This run uses the ASAP7 PDK with modified .lib files. The gates' delay, capacitance and power values were changed, so the results differ from those of the original ASAP7. The other PDK files (.lef, .gds, wire RC) are unchanged.

==> src/rtl/memory_arbiter_rr.sv <==
// Round-robin arbiter of 2*CPUS cache ports (even r = data, odd r = instruction) onto one RAM port; 1-cycle grant latency, ramstate-driven stall.
// Optional MEMCTL_DATA_PRIORITY_EN: in IDLE, pending data requests exclude instruction ports from the search.
module memory_arbiter_rr #(
  parameter int CPUS   = 2,
  parameter int ADDR_W = 32,
  parameter int WORD_W = 32
) (
  input  logic                     CLK,
  input  logic                     nRST,
  input  logic [CPUS-1:0]          iREN,
  input  logic [CPUS*ADDR_W-1:0]   iaddr,
  input  logic [CPUS-1:0]          dREN,
  input  logic [CPUS-1:0]          dWEN,
  input  logic [CPUS*ADDR_W-1:0]   daddr,
  input  logic [CPUS*WORD_W-1:0]   dstore,
  output logic [CPUS-1:0]          iwait,
  output logic [CPUS-1:0]          dwait,
  output logic [CPUS*WORD_W-1:0]   iload,
  output logic [CPUS*WORD_W-1:0]   dload,
  output logic                     ramREN,
  output logic                     ramWEN,
  output logic [ADDR_W-1:0]        ramaddr,
  output logic [WORD_W-1:0]        ramstore,
  input  logic [WORD_W-1:0]        ramload,
  input  logic [1:0]               ramstate
);
  localparam int N  = 2 * CPUS;
  localparam int PW = (N > 1) ? $clog2(N) : 1;
  localparam logic [1:0] RAM_ACCESS = 2'd2;
`ifdef MEMCTL_DATA_PRIORITY_EN
  localparam logic [N-1:0] DATA_MASK = {CPUS{2'b01}};
`endif

  typedef enum logic {IDLE = 1'b0, GRANT = 1'b1} state_t;

  state_t          r_state, w_state_nxt;
  logic [PW-1:0]   r_gnt, w_gnt_nxt;
  logic [PW-1:0]   r_rr_ptr, w_rr_ptr_nxt;

  logic [N-1:0]    w_req, w_search;
  logic            w_found;
  logic [PW-1:0]   w_pick;
  logic [PW:0]     w_sum;
  logic [PW-1:0]   w_idx;

  logic            w_g_dren, w_g_dwen, w_g_iren;
  logic [ADDR_W-1:0] w_g_daddr, w_g_iaddr;
  logic [WORD_W-1:0] w_g_dstore;
  logic            w_g_is_d, w_g_live, w_active, w_done;

  always_comb begin
    w_req = '0;
    for (int c = 0; c < CPUS; c++) begin
      w_req[2*c]   = dREN[c] | dWEN[c];
      w_req[2*c+1] = iREN[c];
    end
  end

  // Walk from rr_ptr downward in k so the closest active requester is the last to overwrite w_pick.
  always_comb begin
    w_search = w_req;
`ifdef MEMCTL_DATA_PRIORITY_EN
    if (|(w_req & DATA_MASK)) w_search = w_req & DATA_MASK;
`endif
    w_found = 1'b0;
    w_pick  = r_rr_ptr;
    w_sum   = '0;
    w_idx   = '0;
    for (int k = N-1; k >= 0; k--) begin
      w_sum = {1'b0, r_rr_ptr} + (PW+1)'(k);
      if (w_sum >= (PW+1)'(N)) w_sum = w_sum - (PW+1)'(N);
      w_idx = w_sum[PW-1:0];
      if (w_search[w_idx]) begin
        w_found = 1'b1;
        w_pick  = w_idx;
      end
    end
  end

  always_comb begin
    w_g_dren   = 1'b0;
    w_g_dwen   = 1'b0;
    w_g_iren   = 1'b0;
    w_g_daddr  = '0;
    w_g_iaddr  = '0;
    w_g_dstore = '0;
    for (int c = 0; c < CPUS; c++) begin
      if ((r_gnt >> 1) == PW'(c)) begin
        w_g_dren   = dREN[c];
        w_g_dwen   = dWEN[c];
        w_g_iren   = iREN[c];
        w_g_daddr  = daddr[c*ADDR_W +: ADDR_W];
        w_g_iaddr  = iaddr[c*ADDR_W +: ADDR_W];
        w_g_dstore = dstore[c*WORD_W +: WORD_W];
      end
    end
  end

  assign w_g_is_d = ~r_gnt[0];
  assign w_g_live = w_g_is_d ? (w_g_dren | w_g_dwen) : w_g_iren;
  assign w_active = (r_state == GRANT) && w_g_live;
  assign w_done   = w_active && (ramstate == RAM_ACCESS);

  // RAM side follows the granted port's live signals, so a withdrawn request drops the enables at once.
  always_comb begin
    ramWEN   = w_active && w_g_is_d && w_g_dwen;
    ramREN   = w_active && !(w_g_is_d && w_g_dwen);
    ramaddr  = '0;
    ramstore = '0;
    if (w_active) ramaddr = w_g_is_d ? w_g_daddr : w_g_iaddr;
    if (ramWEN) ramstore = w_g_dstore;
  end

  always_comb begin
    iwait = '1;
    dwait = '1;
    iload = '0;
    dload = '0;
    for (int c = 0; c < CPUS; c++) begin
      if (w_done && ((r_gnt >> 1) == PW'(c))) begin
        if (w_g_is_d) begin
          dwait[c] = 1'b0;
          dload[c*WORD_W +: WORD_W] = w_g_dwen ? '0 : ramload;
        end else begin
          iwait[c] = 1'b0;
          iload[c*WORD_W +: WORD_W] = ramload;
        end
      end
    end
  end

  always_comb begin
    w_state_nxt  = r_state;
    w_gnt_nxt    = r_gnt;
    w_rr_ptr_nxt = r_rr_ptr;
    case (r_state)
      IDLE: begin
        if (w_found) begin
          w_state_nxt = GRANT;
          w_gnt_nxt   = w_pick;
        end
      end
      GRANT: begin
        if (!w_g_live) begin
          w_state_nxt = IDLE;
        end else if (w_done) begin
          w_state_nxt  = IDLE;
          w_rr_ptr_nxt = (r_gnt == PW'(N-1)) ? '0 : r_gnt + 1'b1;
        end
      end
      default: w_state_nxt = IDLE;
    endcase
  end

  always_ff @(posedge CLK or negedge nRST) begin
    if (!nRST) begin
      r_state  <= IDLE;
      r_gnt    <= '0;
      r_rr_ptr <= '0;
    end else begin
      r_state  <= w_state_nxt;
      r_gnt    <= w_gnt_nxt;
      r_rr_ptr <= w_rr_ptr_nxt;
    end
  end
endmodule
==> config.mk <==
export PLATFORM = asap7
export DESIGN_NAME = memory_arbiter_rr
export DESIGN_NICKNAME = d
export VERILOG_FILES = /design/src/rtl/memory_arbiter_rr.sv
export SDC_FILE = /design/constraint.sdc
export NUM_CORES = 1
export LEC_CHECK = 0
export BUFFER_PORTS_ARGS = -buffer_cell BUFx2_ASAP7_75t_R
export CAP_MARGIN = 40
export CORE_AREA = 1 1 13.8 14
export CORNER = WC
export DETAILED_ROUTE_END_ITERATION = 8
export DIE_AREA = 0 0 14.8 15
export PLACE_DENSITY = 0.72
export SETUP_SLACK_MARGIN = 2.0
export SYNTH_ARGS = -nofsm -noshare
export SYNTH_HDL_FRONTEND = slang
export SYNTH_SLANG_ARGS = --single-unit
export WC_NLDM_LIB_FILES = /design/modified/asap7sc7p5t_AO_RVT_SS_nldm_211120.lib /design/modified/asap7sc7p5t_INVBUF_RVT_SS_nldm_220122.lib /design/modified/asap7sc7p5t_OA_RVT_SS_nldm_211120.lib /design/modified/asap7sc7p5t_SIMPLE_RVT_SS_nldm_211120.lib /design/modified/asap7sc7p5t_SEQ_RVT_SS_nldm_220123.lib
==> constraint.sdc <==
# times in ps, capacitances in fF
create_clock -name CLK -period 750 [get_ports CLK]
set_input_delay 112.5 -clock CLK [delete_from_list [all_inputs] [get_ports CLK]]
set_output_delay 112.5 -clock CLK [all_outputs]
set_load 2 [all_outputs]
==> asap7_excerpts/config.mk <==
# From asap7/config.mk (excerpt)
# The design's config.mk overrides what is set with ?=.
export DONT_USE_CELLS          = *x1p*_ASAP7* *xp*_ASAP7*
export DONT_USE_CELLS          += SDF* ICG*
export MIN_ROUTING_LAYER       ?= M2
export MIN_CLK_ROUTING_LAYER   ?= M4
export MAX_ROUTING_LAYER       ?= M7
==> asap7_excerpts/tech.lef <==
# From asap7/lef/asap7_tech_1x_201209.lef (excerpt)
LAYER M2
  TYPE ROUTING ;
  DIRECTION HORIZONTAL ;
  WIDTH 0.018 ;
  PITCH 0.045 0.036 ;
END M2
LAYER M3
  TYPE ROUTING ;
  DIRECTION VERTICAL ;
  PITCH 0.036 ;
  WIDTH 0.018 ;
END M3
LAYER M4
  TYPE ROUTING ;
  DIRECTION HORIZONTAL ;
  PITCH 0.048 ;
  WIDTH 0.024 ;
END M4
LAYER M5
  TYPE ROUTING ;
  DIRECTION VERTICAL ;
  PITCH 0.048 ;
  WIDTH 0.024 ;
END M5
LAYER M6
  TYPE ROUTING ;
  DIRECTION HORIZONTAL ;
  PITCH 0.064 ;
  WIDTH 0.032 ;
END M6
LAYER M7
  TYPE ROUTING ;
  DIRECTION VERTICAL ;
  PITCH 0.064 ;
  WIDTH 0.032 ;
  TYPE ROUTING ;
  DIRECTION VERTICAL ;
END M7
# From asap7/lef/asap7sc7p5t_28_R_1x_220121a.lef (excerpt)
SITE asap7sc7p5t
  CLASS CORE ;
  SIZE 0.054 BY 0.270 ;
END asap7sc7p5t
==> asap7_excerpts/setRC.tcl <==
# From asap7/setRC.tcl (excerpt)
# Resistance in kohm and capacitance in fF, per um of wire. Final timing uses extracted values instead.
set_layer_rc -layer M2 -resistance 4.62311E-02 -capacitance 1.84542E-01
set_layer_rc -layer M3 -resistance 3.63251E-02 -capacitance 1.53955E-01
set_layer_rc -layer M4 -resistance 2.03083E-02 -capacitance 1.89434E-01
set_layer_rc -layer M5 -resistance 1.93005E-02 -capacitance 1.71593E-01
set_layer_rc -layer M6 -resistance 1.18619E-02 -capacitance 1.76146E-01
set_layer_rc -layer M7 -resistance 1.25311E-02 -capacitance 1.47030E-01
set_wire_rc -signal -resistance 3.23151E-02 -capacitance 1.73323E-01
set_wire_rc -clock -resistance 5.13971E-02 -capacitance 1.44549E-01
==> asap7_excerpts/modified/cells.lib <==
/* modified .lib: these are not the original PDK's values */
/* Excerpt of the modified library that the flow read. It holds, for a selection of cell families,
   the type with the most instances after synthesis of the first run. It also covers part of the
   worst setup path after synthesis of the first run. Some of that path's arcs have their delay
   table, with only the index points near the path's slews and loads. Where several tables fit an
   arc's edges, the slowest sets its delay; tables that set no delay on this path are left out.
   Further tables are examples, with their first few index points only. Units and nominal
   conditions, the same in each file, are given once. Everything else is left out. */
/* /design/modified/asap7sc7p5t_AO_RVT_SS_nldm_211120.lib (modified) */
library (asap7sc7p5t_AO_RVT_SS_nldm_211120) {
  delay_model : table_lookup;
  capacitive_load_unit (1,ff);
  leakage_power_unit : "1pW";
  time_unit : "1ps";
  voltage_unit : "1V";
  input_threshold_pct_fall : 50;
  input_threshold_pct_rise : 50;
  nom_voltage : 0.63;
  output_threshold_pct_fall : 50;
  output_threshold_pct_rise : 50;
  slew_lower_threshold_pct_fall : 10;
  slew_lower_threshold_pct_rise : 10;
  slew_upper_threshold_pct_fall : 90;
  slew_upper_threshold_pct_rise : 90;
  lu_table_template (delay_template_7x7_x1) {
    variable_1 : input_net_transition;
    variable_2 : total_output_net_capacitance;
  }
  power_lut_template (power_template_7x7_x1) {
    variable_1 : input_transition_time;
    variable_2 : total_output_net_capacitance;
  }
  cell (AO21x1_ASAP7_75t_R) {
    area : 0.08748;
    leakage_power () {
      value : 1659.39;
    }
    pin (Y) {
      direction : output;
      function : "(A1 * A2) + (B)";
      max_capacitance : 46.08;
      internal_power () {
        related_pin : "B";
        when : "(!A1 * !A2)";
        rise_power (power_template_7x7_x1) {
          index_1 ("5, 10");
          index_2 ("0.72, 1.44, 2.88");
          values ( \
            "0.153575, 0.158613, 0.162464", \
            "0.149127, 0.15436, 0.158574" \
          );
        }
      }
    }
    pin (A1) {
      direction : input;
      capacitance : 0.504216;
      rise_capacitance : 0.504216;
      fall_capacitance : 0.496919;
    }
    pin (A2) {
      direction : input;
      capacitance : 0.517687;
      rise_capacitance : 0.517454;
      fall_capacitance : 0.517687;
    }
    pin (B) {
      direction : input;
      capacitance : 0.518558;
      rise_capacitance : 0.514834;
      fall_capacitance : 0.518558;
    }
  }
  cell (AOI211x1_ASAP7_75t_R) {
    area : 0.17496;
    pin (Y) {
      direction : output;
      function : "(!A1 * !B * !C) + (!A2 * !B * !C)";
      max_capacitance : 46.08;
      timing () {
        related_pin : "A2";
        timing_sense : negative_unate;
        timing_type : combinational;
        cell_fall (delay_template_7x7_x1) {
          index_1 ("10, 20");
          index_2 ("1.44, 2.88");
          values ( \
            "47.9793, 69.3392", \
            "53.4362, 74.7965" \
          );
        }
      }
    }
    pin (A1) {
      direction : input;
      capacitance : 0.745516;
      rise_capacitance : 0.742971;
      fall_capacitance : 0.745516;
    }
    pin (A2) {
      direction : input;
      capacitance : 0.826005;
      rise_capacitance : 0.816694;
      fall_capacitance : 0.826005;
    }
    pin (B) {
      direction : input;
      capacitance : 0.803714;
      rise_capacitance : 0.795154;
      fall_capacitance : 0.803714;
    }
    pin (C) {
      direction : input;
      capacitance : 0.886321;
      rise_capacitance : 0.886321;
      fall_capacitance : 0.883527;
    }
  }
}
/* /design/modified/asap7sc7p5t_INVBUF_RVT_SS_nldm_220122.lib (modified) */
library (asap7sc7p5t_INVBUF_RVT_SS_nldm_211120) {
  lu_table_template (delay_template_7x7_x1) {
    variable_1 : input_net_transition;
    variable_2 : total_output_net_capacitance;
  }
  power_lut_template (power_template_7x7_x1) {
    variable_1 : input_transition_time;
    variable_2 : total_output_net_capacitance;
  }
  cell (BUFx2_ASAP7_75t_R) {
    area : 0.0729;
    leakage_power () {
      value : 3206.03;
    }
    pin (Y) {
      direction : output;
      function : "A";
      max_capacitance : 92.16;
      internal_power () {
        related_pin : "A";
        rise_power (power_template_7x7_x1) {
          index_1 ("5, 10, 20");
          index_2 ("1.44, 2.88");
          values ( \
            "0.183492, 0.191849", \
            "0.180955, 0.189032", \
            "0.175374, 0.182219" \
          );
        }
      }
    }
    pin (A) {
      direction : input;
      capacitance : 0.410265;
      rise_capacitance : 0.410265;
      fall_capacitance : 0.410164;
    }
  }
  cell (BUFx4f_ASAP7_75t_R) {
    area : 0.11664;
    pin (Y) {
      direction : output;
      function : "A";
      max_capacitance : 184.32;
      timing () {
        related_pin : "A";
        timing_sense : positive_unate;
        timing_type : combinational;
        cell_fall (delay_template_7x7_x1) {
          index_1 ("20, 40, 80");
          index_2 ("2.88, 5.76, 11.52");
          values ( \
            "30.203, 34.5703, 42.0712", \
            "36.8626, 41.2753, 48.7708", \
            "46.9293, 51.6206, 59.3687" \
          );
        }
      }
    }
    pin (A) {
      direction : input;
      capacitance : 0.768376;
      rise_capacitance : 0.768376;
      fall_capacitance : 0.767732;
    }
  }
  cell (INVx1_ASAP7_75t_R) {
    area : 0.04374;
    leakage_power () {
      value : 1173.88;
    }
    pin (Y) {
      direction : output;
      function : "!A";
      max_capacitance : 46.08;
      timing () {
        related_pin : "A";
        timing_sense : negative_unate;
        timing_type : combinational;
        cell_rise (delay_template_7x7_x1) {
          index_1 ("5, 10, 20");
          index_2 ("0.72, 1.44");
          values ( \
            "14.8047, 21.7887", \
            "17.4412, 24.4734", \
            "22.6629, 29.8429" \
          );
        }
      }
    }
    pin (A) {
      direction : input;
      capacitance : 0.480376;
      rise_capacitance : 0.480376;
      fall_capacitance : 0.479833;
    }
  }
}
/* /design/modified/asap7sc7p5t_OA_RVT_SS_nldm_211120.lib (modified) */
library (asap7sc7p5t_OA_RVT_SS_nldm_211120) {
  lu_table_template (delay_template_7x7_x1) {
    variable_1 : input_net_transition;
    variable_2 : total_output_net_capacitance;
  }
  cell (OA211x2_ASAP7_75t_R) {
    area : 0.11664;
    leakage_power () {
      value : 3322.19;
    }
    pin (Y) {
      direction : output;
      function : "(A1 * B * C) + (A2 * B * C)";
      max_capacitance : 92.16;
      timing () {
        related_pin : "C";
        timing_sense : positive_unate;
        timing_type : combinational;
        when : "(A1 * A2 * B)";
        cell_fall (delay_template_7x7_x1) {
          index_1 ("10, 20");
          index_2 ("1.44, 2.88, 5.76");
          values ( \
            "72.2493, 80.227, 92.7414", \
            "76.5249, 84.5158, 96.9686" \
          );
        }
      }
    }
    pin (A1) {
      direction : input;
      capacitance : 0.330338;
      rise_capacitance : 0.328539;
      fall_capacitance : 0.330338;
    }
    pin (A2) {
      direction : input;
      capacitance : 0.351424;
      rise_capacitance : 0.351424;
      fall_capacitance : 0.351096;
    }
    pin (B) {
      direction : input;
      capacitance : 0.266408;
      rise_capacitance : 0.266408;
      fall_capacitance : 0.262753;
    }
    pin (C) {
      direction : input;
      capacitance : 0.273864;
      rise_capacitance : 0.273864;
      fall_capacitance : 0.268836;
    }
  }
}
/* /design/modified/asap7sc7p5t_SIMPLE_RVT_SS_nldm_211120.lib (modified) */
library (asap7sc7p5t_SIMPLE_RVT_SS_nldm_211120) {
  lu_table_template (delay_template_7x7_x1) {
    variable_1 : input_net_transition;
    variable_2 : total_output_net_capacitance;
  }
  power_lut_template (power_template_7x7_x1) {
    variable_1 : input_transition_time;
    variable_2 : total_output_net_capacitance;
  }
  cell (AND2x2_ASAP7_75t_R) {
    area : 0.08748;
    leakage_power () {
      value : 3929.72;
    }
    pin (Y) {
      direction : output;
      function : "(A * B)";
      max_capacitance : 92.16;
      timing () {
        related_pin : "A";
        timing_sense : positive_unate;
        timing_type : combinational;
        cell_rise (delay_template_7x7_x1) {
          index_1 ("5, 10");
          index_2 ("1.44, 2.88");
          values ( \
            "34.2812, 41.155", \
            "36.0088, 42.8791" \
          );
        }
      }
      internal_power () {
        related_pin : "B";
        rise_power (power_template_7x7_x1) {
          index_1 ("5, 10");
          index_2 ("1.44, 2.88, 5.76");
          values ( \
            "0.161064, 0.168082, 0.174314", \
            "0.159094, 0.165647, 0.17205" \
          );
        }
      }
    }
    pin (A) {
      direction : input;
      capacitance : 0.407221;
      rise_capacitance : 0.407221;
      fall_capacitance : 0.39781;
    }
    pin (B) {
      direction : input;
      capacitance : 0.446253;
      rise_capacitance : 0.445798;
      fall_capacitance : 0.446253;
    }
  }
  cell (NAND2x1_ASAP7_75t_R) {
    area : 0.08748;
    leakage_power () {
      value : 1172.88;
    }
    pin (Y) {
      direction : output;
      function : "(!A) + (!B)";
      max_capacitance : 46.08;
      timing () {
        related_pin : "A";
        timing_sense : negative_unate;
        timing_type : combinational;
        cell_rise (delay_template_7x7_x1) {
          index_1 ("20, 40");
          index_2 ("0.72, 1.44, 2.88");
          values ( \
            "20.5254, 25.372, 34.8772", \
            "27.3178, 32.8683, 42.5386" \
          );
        }
      }
    }
    pin (A) {
      direction : input;
      capacitance : 0.906401;
      rise_capacitance : 0.906401;
      fall_capacitance : 0.874572;
    }
    pin (B) {
      direction : input;
      capacitance : 0.905955;
      rise_capacitance : 0.905865;
      fall_capacitance : 0.905955;
    }
  }
  cell (NOR2x1_ASAP7_75t_R) {
    area : 0.08748;
    leakage_power () {
      value : 1839.44;
    }
    pin (Y) {
      direction : output;
      function : "(!A * !B)";
      max_capacitance : 46.08;
      timing () {
        related_pin : "A";
        timing_sense : negative_unate;
        timing_type : combinational;
        cell_rise (delay_template_7x7_x1) {
          index_1 ("5, 10, 20");
          index_2 ("0.72, 1.44, 2.88");
          values ( \
            "16.0364, 21.384, 31.9625", \
            "17.9133, 23.3006, 33.9226", \
            "21.1625, 26.5901, 37.2767" \
          );
        }
      }
    }
    pin (A) {
      direction : input;
      capacitance : 0.996617;
      rise_capacitance : 0.967878;
      fall_capacitance : 0.996617;
    }
    pin (B) {
      direction : input;
      capacitance : 1.01299;
      rise_capacitance : 1.01299;
      fall_capacitance : 1.01117;
    }
  }
  cell (OR2x2_ASAP7_75t_R) {
    area : 0.08748;
    leakage_power () {
      value : 3693.47;
    }
    pin (Y) {
      direction : output;
      function : "(A) + (B)";
      max_capacitance : 92.16;
      timing () {
        related_pin : "B";
        timing_sense : positive_unate;
        timing_type : combinational;
        cell_fall (delay_template_7x7_x1) {
          index_1 ("80, 160");
          index_2 ("2.88, 5.76");
          values ( \
            "73.0316, 83.7361", \
            "89.2269, 100.27" \
          );
        }
      }
    }
    pin (A) {
      direction : input;
      capacitance : 0.350045;
      rise_capacitance : 0.343836;
      fall_capacitance : 0.350045;
    }
    pin (B) {
      direction : input;
      capacitance : 0.360248;
      rise_capacitance : 0.360248;
      fall_capacitance : 0.359503;
    }
  }
  cell (TIEHIx1_ASAP7_75t_R) {
    area : 0.04374;
    leakage_power () {
      value : 2.52788;
    }
    pin (H) {
      direction : output;
      function : "1";
    }
  }
}
/* /design/modified/asap7sc7p5t_SEQ_RVT_SS_nldm_220123.lib (modified) */
library (asap7sc7p5t_SEQ_RVT_SS_nldm_220123) {
  lu_table_template (delay_template_7x7) {
    variable_1 : input_net_transition;
    variable_2 : total_output_net_capacitance;
  }
  cell (DFFASRHQNx1_ASAP7_75t_R) {
    area : 0.37908;
    leakage_power () {
      value : 4284.7;
    }
    pin (QN) {
      direction : output;
      function : "IQN";
      max_capacitance : 46.08;
      timing () {
        related_pin : "CLK";
        timing_sense : non_unate;
        timing_type : rising_edge;
        cell_fall (delay_template_7x7) {
          index_1 ("5, 10");
          index_2 ("0.72, 1.44, 2.88");
          values ( \
            "124.535, 139.033, 161.036", \
            "127.375, 141.905, 163.912" \
          );
        }
      }
    }
    pin (CLK) {
      direction : input;
      capacitance : 0.377564;
      rise_capacitance : 0.377564;
      fall_capacitance : 0.377055;
    }
    pin (D) {
      direction : input;
      capacitance : 0.459196;
      rise_capacitance : 0.459196;
      fall_capacitance : 0.453873;
    }
    pin (RESETN) {
      direction : input;
      capacitance : 0.612502;
      rise_capacitance : 0.612502;
      fall_capacitance : 0.609927;
    }
    pin (SETN) {
      direction : input;
      capacitance : 0.892977;
      rise_capacitance : 0.892977;
      fall_capacitance : 0.892533;
    }
    ff (IQN,IQNN) {
      clear : "!SETN";
      clocked_on : "CLK";
      next_state : "!D";
      preset : "!RESETN";
    }
  }
}
The following results are with the modified .lib, not the original.
======== After elaboration in Yosys (flattened, before gate mapping) ========
Cells that the tools add are included.
cells by class
  multiplexer cells ....................... 54
  bitwise logic cells ..................... 5
  reduce and logical (&&, ||, !) cells .... 12
  $lt $le $gt $ge ......................... 8
  $add $sub $neg .......................... 8
  equality and inequality tests ........... 2
operators with widths
  operator                                                            count
  2-to-1 mux 32 bit                                                   16
  2-to-1 mux 1 bit                                                    24
  2-to-1 mux 2 bit                                                    9
  < comparator 2 x 3 -> 1 bit (second input constant)                 4
  greater-or-equal comparator 3 bit (second input constant)           3
  binary-select mux 1 bit (select 2 bit)                              4
  logical AND 1 bit                                                   8
  subtractor 2 x 1 -> 2 bit (second input constant)                   4
  adder 2 x 2 -> 3 bit (second input constant)                        2
  equality test 2 bit (second input constant)                         2
  adder 2 x 1 -> 3 bit (second input constant)                        1
  greater-or-equal comparator 2 x 3 -> 1 bit (second input constant)  1
  bitwise OR 1 bit                                                    3
  AND reduction 3 bit                                                 1
  adder 2 x 1 -> 2 bit (second input constant)                        1
  zero test 2 bit                                                     1
  NOT 1 bit                                                           2
  case mux 1 bit (2 select lines)                                     1
  AND reduction 2 bit                                                 1
  zero test 1 bit                                                     1
word-level totals
  register bits ........................... 5

======== Longest topological paths before layout ========
Gate-level depths: netlist of the first run.
  word-level depth ........................ 11
  mapped depth ............................ 9

======== Worst setup path after synthesis of the first run ========
No wires, ideal clock.
  kind .................................... register to output
  start point ............................. register r_gnt[1]
  end point ............................... output port ramaddr[23]
  stages on the path, launching flop included .. 9
  required time ........................... 637.5 ps
  path slack .............................. 104.2 ps
  data arrival time ....................... 533.3 ps
  path through ............................ DFFASRHQNx1 BUFx4f NAND2x1 OA21x2 AOI211x1 OR2x2 BUFx3 OA211x2 BUFx3
on the way
  longest elaborated chain between the ends .. 7
  elaborated cells on any way between the ends .. 16
RTL lines
  item                            line  text
  start: declaration              37    logic [PW-1:0] r_gnt, w_gnt_nxt;
  start signal: assignment        162   r_gnt <= w_gnt_nxt;
  zero test 2 bit                 88    if ((r_gnt >> 1) == PW'(c)) begin
  2-to-1 mux 1 bit (2 in series)  88
  bitwise OR 1 bit                100   assign w_g_live = w_g_is_d ? (w_g_dren | w_g_dwen) : w_g_iren;
  2-to-1 mux 1 bit                100
  logical AND 1 bit               101   assign w_active = (r_state == GRANT) && w_g_live;
  2-to-1 mux 32 bit *             110   if (w_active) ramaddr = w_g_is_d ? w_g_daddr : w_g_iaddr;
  end: declaration                22    output logic [ADDR_W-1:0] ramaddr,
Mark *: on every way between the ends. The rest lies on a longest branch, timed or not.

======== Final worst setup path of the first run ========
  start point ............................. register r_gnt[1]
  end point ............................... output port ramaddr[19]
The elaborated chain is that of the path after synthesis.

======== Cells and area after synthesis of the first run, for the excerpt's cell types ========
instances and area
  library cell                   count  area of all instances (um2)
  AND2x2                         199    17.409
  AO21x1                         99     8.661
  BUFx2                          57     4.155
  OR2x2                          36     3.149
  OA211x2                        33     3.849
  INVx1                          12     0.525
  NAND2x1                        6      0.525
  NOR2x1                         6      0.525
  DFFASRHQNx1                    5      1.895
  AOI211x1                       3      0.525
  BUFx4f                         1      0.117
  TIEHIx1                        1      0.044
  types not in the excerpt (13)  122    11.197
  all cells                      580    52.575

======== Slew, load and delay along the worst setup path after synthesis of the first run ========
No wires, ideal clock.
start of the path
  kind .................................... register to output
  clock arrival at the launching flip-flop .. 0.0 ps
arc by arc
  library cell  pins     transitions  input slew (ps)  fanout  output load (fF)  cell delay (ps)
  DFFASRHQNx1   CLK->QN  rise->fall   0.0              2       1.17              130.6
  BUFx4f        A->Y     fall->fall   63.7             10      5.85              47.5
  NAND2x1       A->Y     fall->rise   22.6             2       1.24              25.0
  OA21x2        B->Y     rise->rise   30.1             1       0.82              44.8
  AOI211x1      A2->Y    rise->fall   19.2             5       2.21              64.4
  OR2x2         B->Y     fall->fall   115.0            8       2.94              80.4
  BUFx3         A->Y     fall->fall   34.4             10      3.52              38.1
  OA211x2       C->Y     fall->fall   18.9             1       0.48              70.7
  BUFx3         A->Y     fall->fall   24.8             1       2.00              31.8
end of the path
  data arrival time ....................... 533.3 ps
  required time ........................... 637.5 ps
  path slack .............................. 104.2 ps

The following results are with the modified .lib, not the original.
==> reports/qor.yml, run 1 <==
hold_viol_final: 0
dr_wl_m3_um: 907
numCtsBuffers: 3
rsz0062_at_grt: "yes"
tightest_slew_ps: 252
status: "complete, no violations"
clockRootBuffer: "BUFx4"
hp-class: "in -> async"
rows: 47
skew_ps: 1.03
clk_path_buf_depth: 2
placed_area_um2: 81.1
die_x_um: 14.8
wl_m4_um: 449
postRouteAntennaNets: 0
synth-main-ff-cell: "DFFASRHQNx1"
grt_max_degree: 94
switchingPower_uw: 163
clk_pin_slew_ps: 15
dieArea_um2: 222
finalCriticalPeriod_ps: 742
drt_iter0_markers: 176
final_cell_area_um2: 82.0
setup_ws_ps: 7.78
pwr_density_cell_nw_per_um2: 5580
clock_latency_ps: 60
finalMaxSlewViolations: 0
final_cells: 1037
wl_mm: 2.28
numClockSinks: 5
syn_area_um2: 52.6
grt_pass1_vias: 6112
ioPinCount: 432
wl_per_cell_um: 2.20
setup_viol: 0
via_count: 6504
multi_input_area_um2: 42.9
ys_seq_elements: 5
hpwl_mm: 1.92
leakage_nw: 2230
place_inst: 1030
grt_use_total: 0.116
tritoncts: "done"
start_kind: "flop"
area_growth_pct: 55.9
yosys_warnings: 1
htreeDepth: 1
cp-end-kind: "output pin"
arrival_ps: 630
grt-ovfl-total: 0
regArea_um2: 1.90
gp_congestion: 0.629
p_int_uw: 293
p_clk_frac: 0.024
sequentialPowerShare: 0.045
avgViaCountPerCell: 6.27
fillCellCount: 972
final_nets: 1178
grt_pass1_wl_mm: 3.29
ys_types: 25
postSynthAreaPerCell_um2: 0.0906
hold-worst-slack_ps: 25.5
max_freq_ghz: 1.35
cts_hold_buf: 0
synth_cells: 580
p_comb_frac: 0.931
highest_layer: "M5"
pre_cts_ws_ps: 18.9
antenna_cells: 0
path_max_fanout: 63
criticalPathCategory: "reg -> out"
synthArstFlopShare: 1.00
swShare: 0.356
max_slew_margin: 0.213
finalCritPeriodShare: 0.990
routedLengthm2_um: 717
dr.pass1.iters: 4
worstPathRequired_ps: 638
drc: 0
ys_seq_area_frac: 0.0361
ir_drop_uv: 2810
drv_cap: 0
die_y_um: 15
drive_gt1_frac: 0.768
coreArea_um2: 162
initial_core_util: 0.325
portBuffers: 431
stage by stage:
step | total power [mW] | util | TNS, ps
2_1_floorplan | 0.399 | - | 0
3_3_place_gp | 0.439 | 0.501 | 0
3_5_place_dp | 0.438 | 0.501 | 0
4_1_cts | 0.456 | 0.505 | 0
5_1_grt | 0.475 | 0.507 | -212
6_report | 0.458 | 0.507 | 0
worst max-delay path, stage by stage (launching register included):
cell,delay [ps]
DFFASRHQNx1,146
BUFx6f,48
BUFx4,80
AND2x2,71
AO21x1,56
OR2x2,46
OA211x2,72
BUFx2,36
cell usage in the layout, fill, tap and decap left out, types with 6 or more instances in the layout:
cell type  count
AND3x1        66
NAND2x1        6
OR2x2         35
BUFx3          9
INVx1         11
AO21x1        99
AND2x2       199
BUFx2        432
NOR2x1         6
OA211x2       33
path summary, 6_finish.rpt:
kind | from | to | slack [ps] | cells after the start
setup reg to reg | r_gnt[1] | r_rr_ptr[1] | 151 | 7
hold / removal | nRST | r_rr_ptr[1] | 25 | 1
setup / recovery | r_gnt[1] | ramaddr[19] | 8 | 7
max in group asynchronous | nRST | r_gnt[1] | 708 | 1
hold reg to reg | r_rr_ptr[0] | r_rr_ptr[0] | 159 | 2
min in group CLK | ramstate[1] | r_state | 105 | 3
state kept, by name, summed over array words and instances, names as in the netlist:
name / cells
r_state: 1
r_gnt: 2
r_rr_ptr: 2
cell usage after synthesis, drive strengths merged, types with 4 or more instances:
| master | number | area share |
|---|---|---|
| OR3 | 4 | 0.0067 |
| OA211 | 33 | 0.073 |
| AND3 | 66 | 0.11 |
| AND2 | 199 | 0.33 |
| NAND2 | 6 | 0.010 |
| AO21 | 99 | 0.16 |
| BUF | 92 | 0.14 |
| OR2 | 36 | 0.060 |
| DFFASRHQN | 5 | 0.036 |
| NOR2 | 6 | 0.010 |
| INV | 13 | 0.011 |
routing by layer:
layer,up-vias,GRT usage
M1,2627,-
M2,3087,0.225
M3,613,0.205
M4,177,0.0878
M5,0,0.0581
M6,0,0
M7,-,0
final cells by class:
class | instances | area share
tie cells | 5 | 0.00267
inverters | 13 | 0.00890
multi-input cells | 469 | 0.523
clock buffers | 4 | 0.00463
repair buffers | 447 | 0.404
well taps | 94 | 0.0334
flip-flops and latches | 5 | 0.0231
power by group through the flow:
stage	Sequential (mW)	Clock, mW	Combinational [mW]
2_1_floorplan	0.0206	0	0.379
3_3_place_gp	0.0208	0	0.418
3_5_place_dp	0.0209	0	0.417
4_1_cts	0.0207	0.0110	0.424
5_1_grt	0.0210	0.0115	0.443
6_report	0.0208	0.0109	0.426
what timing repair did:
item | in CTS | in global routing
pin swaps | 0 | 26
gates resized for setup | 2 | 10
endpoints found under the hold margin | 0 | 0
endpoints found under the setup margin | 96 | 97
setup buffers | 2 | 1
cells by family after synthesis:
logic type             count (synthesis)  synth area share
and+or+nand+nor                      323             0.541
AOI/OAI and AO/OA                    146             0.273
other                                  1          0.000832
buffers and inverters                105             0.149
DFF                                    5            0.0361
Power figures use the tool's default switching activity.
==> inputs of run 2 (changes only) <==
==> constraint.sdc (replaced) <==
# times in ps, capacitances in fF
create_clock -name CLK -period 750 [get_ports CLK]
set_input_delay 112.5 -clock CLK [delete_from_list [all_inputs] [get_ports CLK]]
set_output_delay 112.5 -clock CLK [all_outputs]
set_load 1 [all_outputs]
The following results are with the modified .lib, not the original.
==> reports/qor.yml, run 2 (synthesis results as in run 1) <==
reg2reg_depth: 7  # unchanged
start_kind: "flop"
postRouteAntennaNets: 0  # unchanged
dr.pass1.iters: 4  # unchanged
cp-end-kind: "output pin"
worstPathRequired_ps: 638  # about the same
grt_pass1_wl_mm: 3.32  # +0.91%
setup_viol: 0  # unchanged
wl_per_cell_um: 2.22  # +1.0%
drive_gt1_frac: 0.772  # +0.00454
total_power_uw: 447  # -2.4%
swShare: 0.332  # -0.0241
finalMaxSlewViolations: 0  # unchanged
routedLengthm2_um: 714  # -0.42%
max_freq_ghz: 1.37  # +1.4%
final_cell_mix: "432 x BUFx2, 199 x AND2x2, 99 x AO21x1, 66 x AND3x1, 35 x OR2x2"
htreeDepth: 1  # unchanged
clock_latency_ps: 60  # about the same
p_clk_frac: 0.025  # about the same
hold_viol_final: 0  # unchanged
max_slew_margin: 0.297  # +0.0845
arrival_ps: 620  # -10 ps
status: "complete, no violations"
skew_ps: 1.03  # +0.00441 ps
finalCritPeriodShare: 0.976  # -0.0132
initial_core_util: 0.325  # unchanged
wl_mm: 2.33  # +2.0%
tightest_slew_ps: 225  # -27.0 ps
dr_wl_m3_um: 945  # +4.2%
ioPinCount: 432  # unchanged
numClockSinks: 5  # unchanged
tritoncts: "done"
switchingPower_uw: 148  # -9.0%
p_int_uw: 296  # +1.3%
finalCriticalPeriod_ps: 732  # -9.93 ps
hp-class: "in -> async"
path_max_fanout: 35  # -44%
antenna_cells: 0  # unchanged
clk_pin_slew_ps: 16  # about the same
grt-ovfl-total: 0  # unchanged
coreArea_um2: 162  # unchanged
hold-worst-slack_ps: 25.2  # -0.297 ps
p_comb_frac: 0.929  # -0.002
top_regs: "r_gnt (2), r_rr_ptr (2), r_state (1)"
die_x_um: 14.8  # unchanged
criticalPathCategory: "reg -> out"
gp_congestion: 0.643  # +2.3%
rsz0062_at_grt: "yes"
clk_path_buf_depth: 2  # unchanged
ir_drop_uv: 2630  # -6.2%
numCtsBuffers: 3  # unchanged
cts_hold_buf: 0  # unchanged
grt_use_total: 0.117  # +0.00111
leakage_nw: 2320  # +4.1%
area_growth_pct: 59.1
wl_m4_um: 463  # +3.1%
sequentialPowerShare: 0.046  # about the same
final_nets: 1188  # +0.85%
layout_commonest_cell: "BUFx2"
clockRootBuffer: "BUFx4"
rows: 47  # unchanged
drt_iter0_markers: 193  # +9.7%
grt_max_degree: 94  # unchanged
portBuffers: 431  # unchanged
hpwl_mm: 1.94  # +1.1%
drv_cap: 0  # unchanged
grt_pass1_vias: 6087  # -0.41%
dieArea_um2: 222  # unchanged
via_count: 6642  # +2.1%
drc: 0  # unchanged
avgViaCountPerCell: 6.34  # +1.1%
pwr_density_cell_nw_per_um2: 5340  # -4.3%
die_y_um: 15  # unchanged
==> run 2: cell types whose count changed in the layout (fill, tap and decap cells not counted), sizes merged <==
cell  delta
BUF     +10
==> run 2: final timing paths <==
kind	startpoint	to	slack [ps]
min in group CLK	ramstate[1]	r_state	107
max	r_gnt[1]	ramaddr[29]	18
max reg2reg	r_gnt[1]	r_rr_ptr[1]	144
min reg2reg	r_rr_ptr[0]	r_rr_ptr[0]	160
min	nRST	r_rr_ptr[1]	25
max in group asynchronous	nRST	r_gnt[1]	709
==> run 2: power by group through the flow <==
stage	clock network [mW]	registers, mW	logic (mW)
floorplan	0	0.0206	0.361
global placement	0	0.0208	0.404
detailed placement	0	0.0207	0.403
CTS	0.0111	0.0206	0.412
global route	0.0116	0.0208	0.432
finish	0.0111	0.0207	0.415
==> run 2: critical path: stages, from the launching register on <==
cell         delay (ps)
DFFASRHQNx1         145
BUFx6f               48
NAND2x1              27
OA21x2               46
AOI211x1             52
BUFx3                43
OR2x6                68
OA211x2              91
BUFx2                33
==> run 2: per-layer routing <==
metal  part of all wire  up-vias  global-route usage
M7                    0        -                   0
M6                    0        0                   0
M5                0.088        0              0.0573
M4                 0.20      179              0.0943
M3                 0.41      655               0.206
M2                 0.31     3161               0.224
M1                    -     2647                   -
==> run 2: area by class of cell <==
cell class	instances	area, µm²
sequential	5	1.90
tap	94	2.74
timing repair buffer	457	34.4
multi-input combinational	469	43.2
inverter	13	0.758
clock buffer	4	0.379
tie	5	0.219
fill	911	78.1
==> run 2: stage by stage <==
step                      instance area, µm²   util  cells  setup TNS, ps  setup WS, ps
after global placement                  81.7  0.505   1035              0          18.8
after global routing                    83.6  0.517   1047          -1.81         -1.81
final                                   83.6  0.517   1047              0          17.7
after CTS                               82.6  0.511   1042              0          4.92
after floorplan                         52.8      -    584              0           106
after detailed placement                81.7  0.505   1035              0          6.71
==> run 2: what timing repair did <==
| item | 4_1_cts | 5_1_grt |
|---|---|---|
| pin swaps | 1 | 1 |
| resized for setup | 11 | 17 |
| setup endpoints to repair | 96 | 84 |
| cloned | 0 | 4 |
| setup buffers | 3 | 1 |
==> inputs of run 3 (changes only) <==
--- a/config.mk
+++ b/config.mk
@@ -5,13 +5,14 @@
 export SDC_FILE = /design/constraint.sdc
 export NUM_CORES = 1
 export LEC_CHECK = 0
+export ABC_AREA = 1
 export BUFFER_PORTS_ARGS = -buffer_cell BUFx2_ASAP7_75t_R
 export CAP_MARGIN = 40
-export CORE_AREA = 1 1 13.8 14
+export CORE_AREA = 1 1 13.9 14.1
 export CORNER = WC
 export DETAILED_ROUTE_END_ITERATION = 8
-export DIE_AREA = 0 0 14.8 15
-export PLACE_DENSITY = 0.72
+export DIE_AREA = 0 0 14.9 15.1
+export PLACE_DENSITY = 0.77
 export SETUP_SLACK_MARGIN = 2.0
 export SYNTH_ARGS = -nofsm -noshare
 export SYNTH_HDL_FRONTEND = slang
The following results are with the modified .lib, not the original.
==> reports/qor.yml, run 3 <==
syn_area_um2: 62.6  # +19%
cts_hold_buf: 0  # unchanged
reg2reg_depth: 11  # +4
path_max_fanout: 7  # -80%
final_cell_area_um2: 93.1  # +11%
initial_core_util: 0.376  # +0.0507
placed_area_um2: 91.3  # +12%
synthArstFlopShare: 1.00  # unchanged
hp-class: "in -> async"
finalMaxSlewViolations: 0  # unchanged
yosys_warnings: 1  # unchanged
dr.pass1.iters: 4  # unchanged
setup_ws_ps: 19.6  # +1.90 ps
ioPinCount: 432  # unchanged
rsz0062_at_grt: "yes"
postSynthAreaPerCell_um2: 0.104  # +15%
start_kind: "flop"
clk_path_buf_depth: 2  # unchanged
max_freq_ghz: 1.37  # +0.26%
numCtsBuffers: 3  # unchanged
synthAdderAreaFrac: 0  # unchanged
final_nets: 1216  # +2.4%
synth_area_leader_cell: "NAND2x1"
drive_gt1_frac: 0.597  # -0.175
grt_pass1_wl_mm: 3.46  # +4.0%
synth_compound_area_frac: 0.270  # -0.00318
layout_commonest_cell: "BUFx2"
arrival_ps: 618  # -2 ps
ys_seq_area_frac: 0.0303  # -0.00577
dieArea_um2: 225  # +1.3%
wl_per_cell_um: 2.19  # -1.5%
synth_comb_area_leader: "simple AND/OR/NAND/NOR gates"
portBuffers: 431  # unchanged
hpwl_mm: 1.98  # +2.2%
synth_top_area_share: 0.180  # -0.151
p_clk_frac: 0.021  # -0.004
leakage_nw: 1950  # -16%
cp-end-kind: "output pin"
postRouteAntennaNets: 0  # unchanged
avgViaCountPerCell: 6.40  # +0.82%
synthSimpleGateAreaFrac: 0.534  # -0.00687
ys_top_cells_by_area: "NAND2x1 18%, NOR3x1 14%, NOR2x1 10%"
ys_seq_elements: 5  # unchanged
critical_path.startpoint: "r_gnt[1]"
gp_congestion: 0.641  # -0.31%
reg2reg_from: "r_rr_ptr[0]"
pwr_density_cell_nw_per_um2: 5210  # -2.4%
numClockSinks: 5  # unchanged
synth-main-ff-cell: "DFFASRHQNx1"
regToRegSetupSlack_ps: 149  # +5 ps
die_y_um: 15.1  # +0.67%
switchingPower_uw: 219  # +48%
p_int_uw: 264  # -11%
worstPathRequired_ps: 638  # about the same
criticalPathCategory: "reg -> out"
finalCriticalPeriod_ps: 730  # -1.90 ps
synthXorXnorAreaFrac: 0  # unchanged
rows: 48  # +2.1%
grt-ovfl-total: 0  # unchanged
via_count: 6888  # +3.7%
synthMostInstantiatedCell: "NAND2x1"
final_cell_mix: "430 x BUFx2, 130 x NAND2x1, 73 x NOR2x1, 53 x NOR3x1, 48 x INVx1"
crit_top_cell: "BUFx3"
grt_use_total: 0.119  # +0.00146
htreeDepth: 1  # unchanged
clock_latency_ps: 61  # about the same
clk_pin_slew_ps: 17  # about the same
ys_types: 24  # -4.0%
synth_common_cells: "129 x NAND2x1, 76 x BUFx2, 73 x NOR2x1"
slowest_stage: "DFFASRHQNx1"
cpLargestDelayFamily: "simple AND/OR/NAND/NOR gates"
grt_max_degree: 62  # -34%
area_growth_pct: 48.8
setup_viol: 0  # unchanged
ir_drop_uv: 2980  # +13%
drv_cap: 0  # unchanged
drc: 0  # unchanged
antenna_cells: 0  # unchanged
grt_pass1_vias: 6583  # +8.1%
tightest_slew_ps: 282  # +57.2 ps
synth_cells: 603  # +4.0%
max_slew_margin: 0.118  # -0.179
die_x_um: 14.9  # +0.68%
clockRootBuffer: "BUFx4"
coreArea_um2: 167  # +3.0%
sequentialPowerShare: 0.043  # -0.003
wl_mm: 2.36  # +1.3%
path_buf_inv: 3  # unchanged
status: "complete, no violations"
skew_ps: 1.82  # +0.790 ps
tritoncts: "done"
r2r-end: "r_gnt[0]"
p_comb_frac: 0.936  # +0.007
drt_iter0_markers: 105  # -46%
max_stage_delay_ps: 140  # -5 ps
finalCritPeriodShare: 0.974  # -0.00253
pre_cts_ws_ps: 50.5  # +43.8 ps
hold_viol_final: 0  # unchanged
top_regs: "r_gnt (2), r_rr_ptr (2), r_state (1)"
path_cells: "BUFx3, OA21x2, OR3x1, NAND2x2, AND2x4, NAND2x1, BUFx3, OR2x2, BUFx2"
swShare: 0.451  # +0.119
-- run 3: logic make-up after synthesis --
group	after synthesis
and+or+nand+nor	308
other	1
DFF	5
buffers and inverters	144
AOI/OAI and AO/OA	145
-- run 3: area by class of cell --
class	count	area, µm²
fillers	891	73.5
well taps	96	2.80
clock inverters	1	0.0583
tie cells	5	0.219
multi-input cells	454	50.4
repair buffers	461	35.1
clock buffers	3	0.306
flip-flops and latches	5	1.90
inverters	52	2.35
-- run 3: through the flow --
step	instances	util	power [mW]	hold slack, ps	TNS (ps)
2_1_floorplan	607	-	0.398	68.7	0
3_3_place_gp	1063	0.548	0.461	90.7	0
3_5_place_dp	1063	0.548	0.463	91.0	0
4_1_cts	1070	0.552	0.475	23.9	0
5_1_grt	1077	0.559	0.504	23.9	-16.8
6_report	1077	0.559	0.485	24.4	0
-- run 3: metal layers --
layer  vias up  routed length (µm)  track usage
M5           0                 181       0.0534
M3         654                 965        0.210
M2        3374                 738        0.227
M6           0                   0            0
M4         177                 473       0.0974
M7           -                   0            0
M1        2683                   -            -
-- run 3: power by group through the flow --
stage | sequential, mW | clock [mW] | combinational [mW]
final | 0.0208 | 0.0102 | 0.454
after global routing | 0.0210 | 0.0108 | 0.472
after CTS | 0.0208 | 0.0104 | 0.444
after detailed placement | 0.0210 | 0 | 0.442
after global placement | 0.0208 | 0 | 0.440
after floorplan | 0.0206 | 0 | 0.377
-- run 3: worst reg2reg max path: stages (launching register included) --
cell and delay (ps):
DFFASRHQNx1 140, INVx1 86, NAND2x1 30, OAI21x1 29, NAND2x1 32, NAND2x1 25, INVx1 39, NAND2x1 26
OAI21x1 39, INVx1 59, NAND2x1 28, NAND2x1 20
-- run 3: what timing repair did --
action                     CTS  global route
gates resized for setup      0            13
gates cloned                 0             1
setup endpoints to repair   58            72
pin swaps                    1             1
setup buffers                3             6
-- run 3: how the worst max path moves through the flow --
| stage | slack [ps] | depth (start not counted) | to |
|---|---|---|---|
| finish | 20 | 9 | dwait[0] |
| global route | -3 | 11 | dload[13] |
| CTS | 4 | 11 | dload[22] |
| detailed placement | 51 | 11 | dload[22] |
| global placement | 57 | 11 | dload[22] |
| floorplan | 97 | 10 | dload[10] |
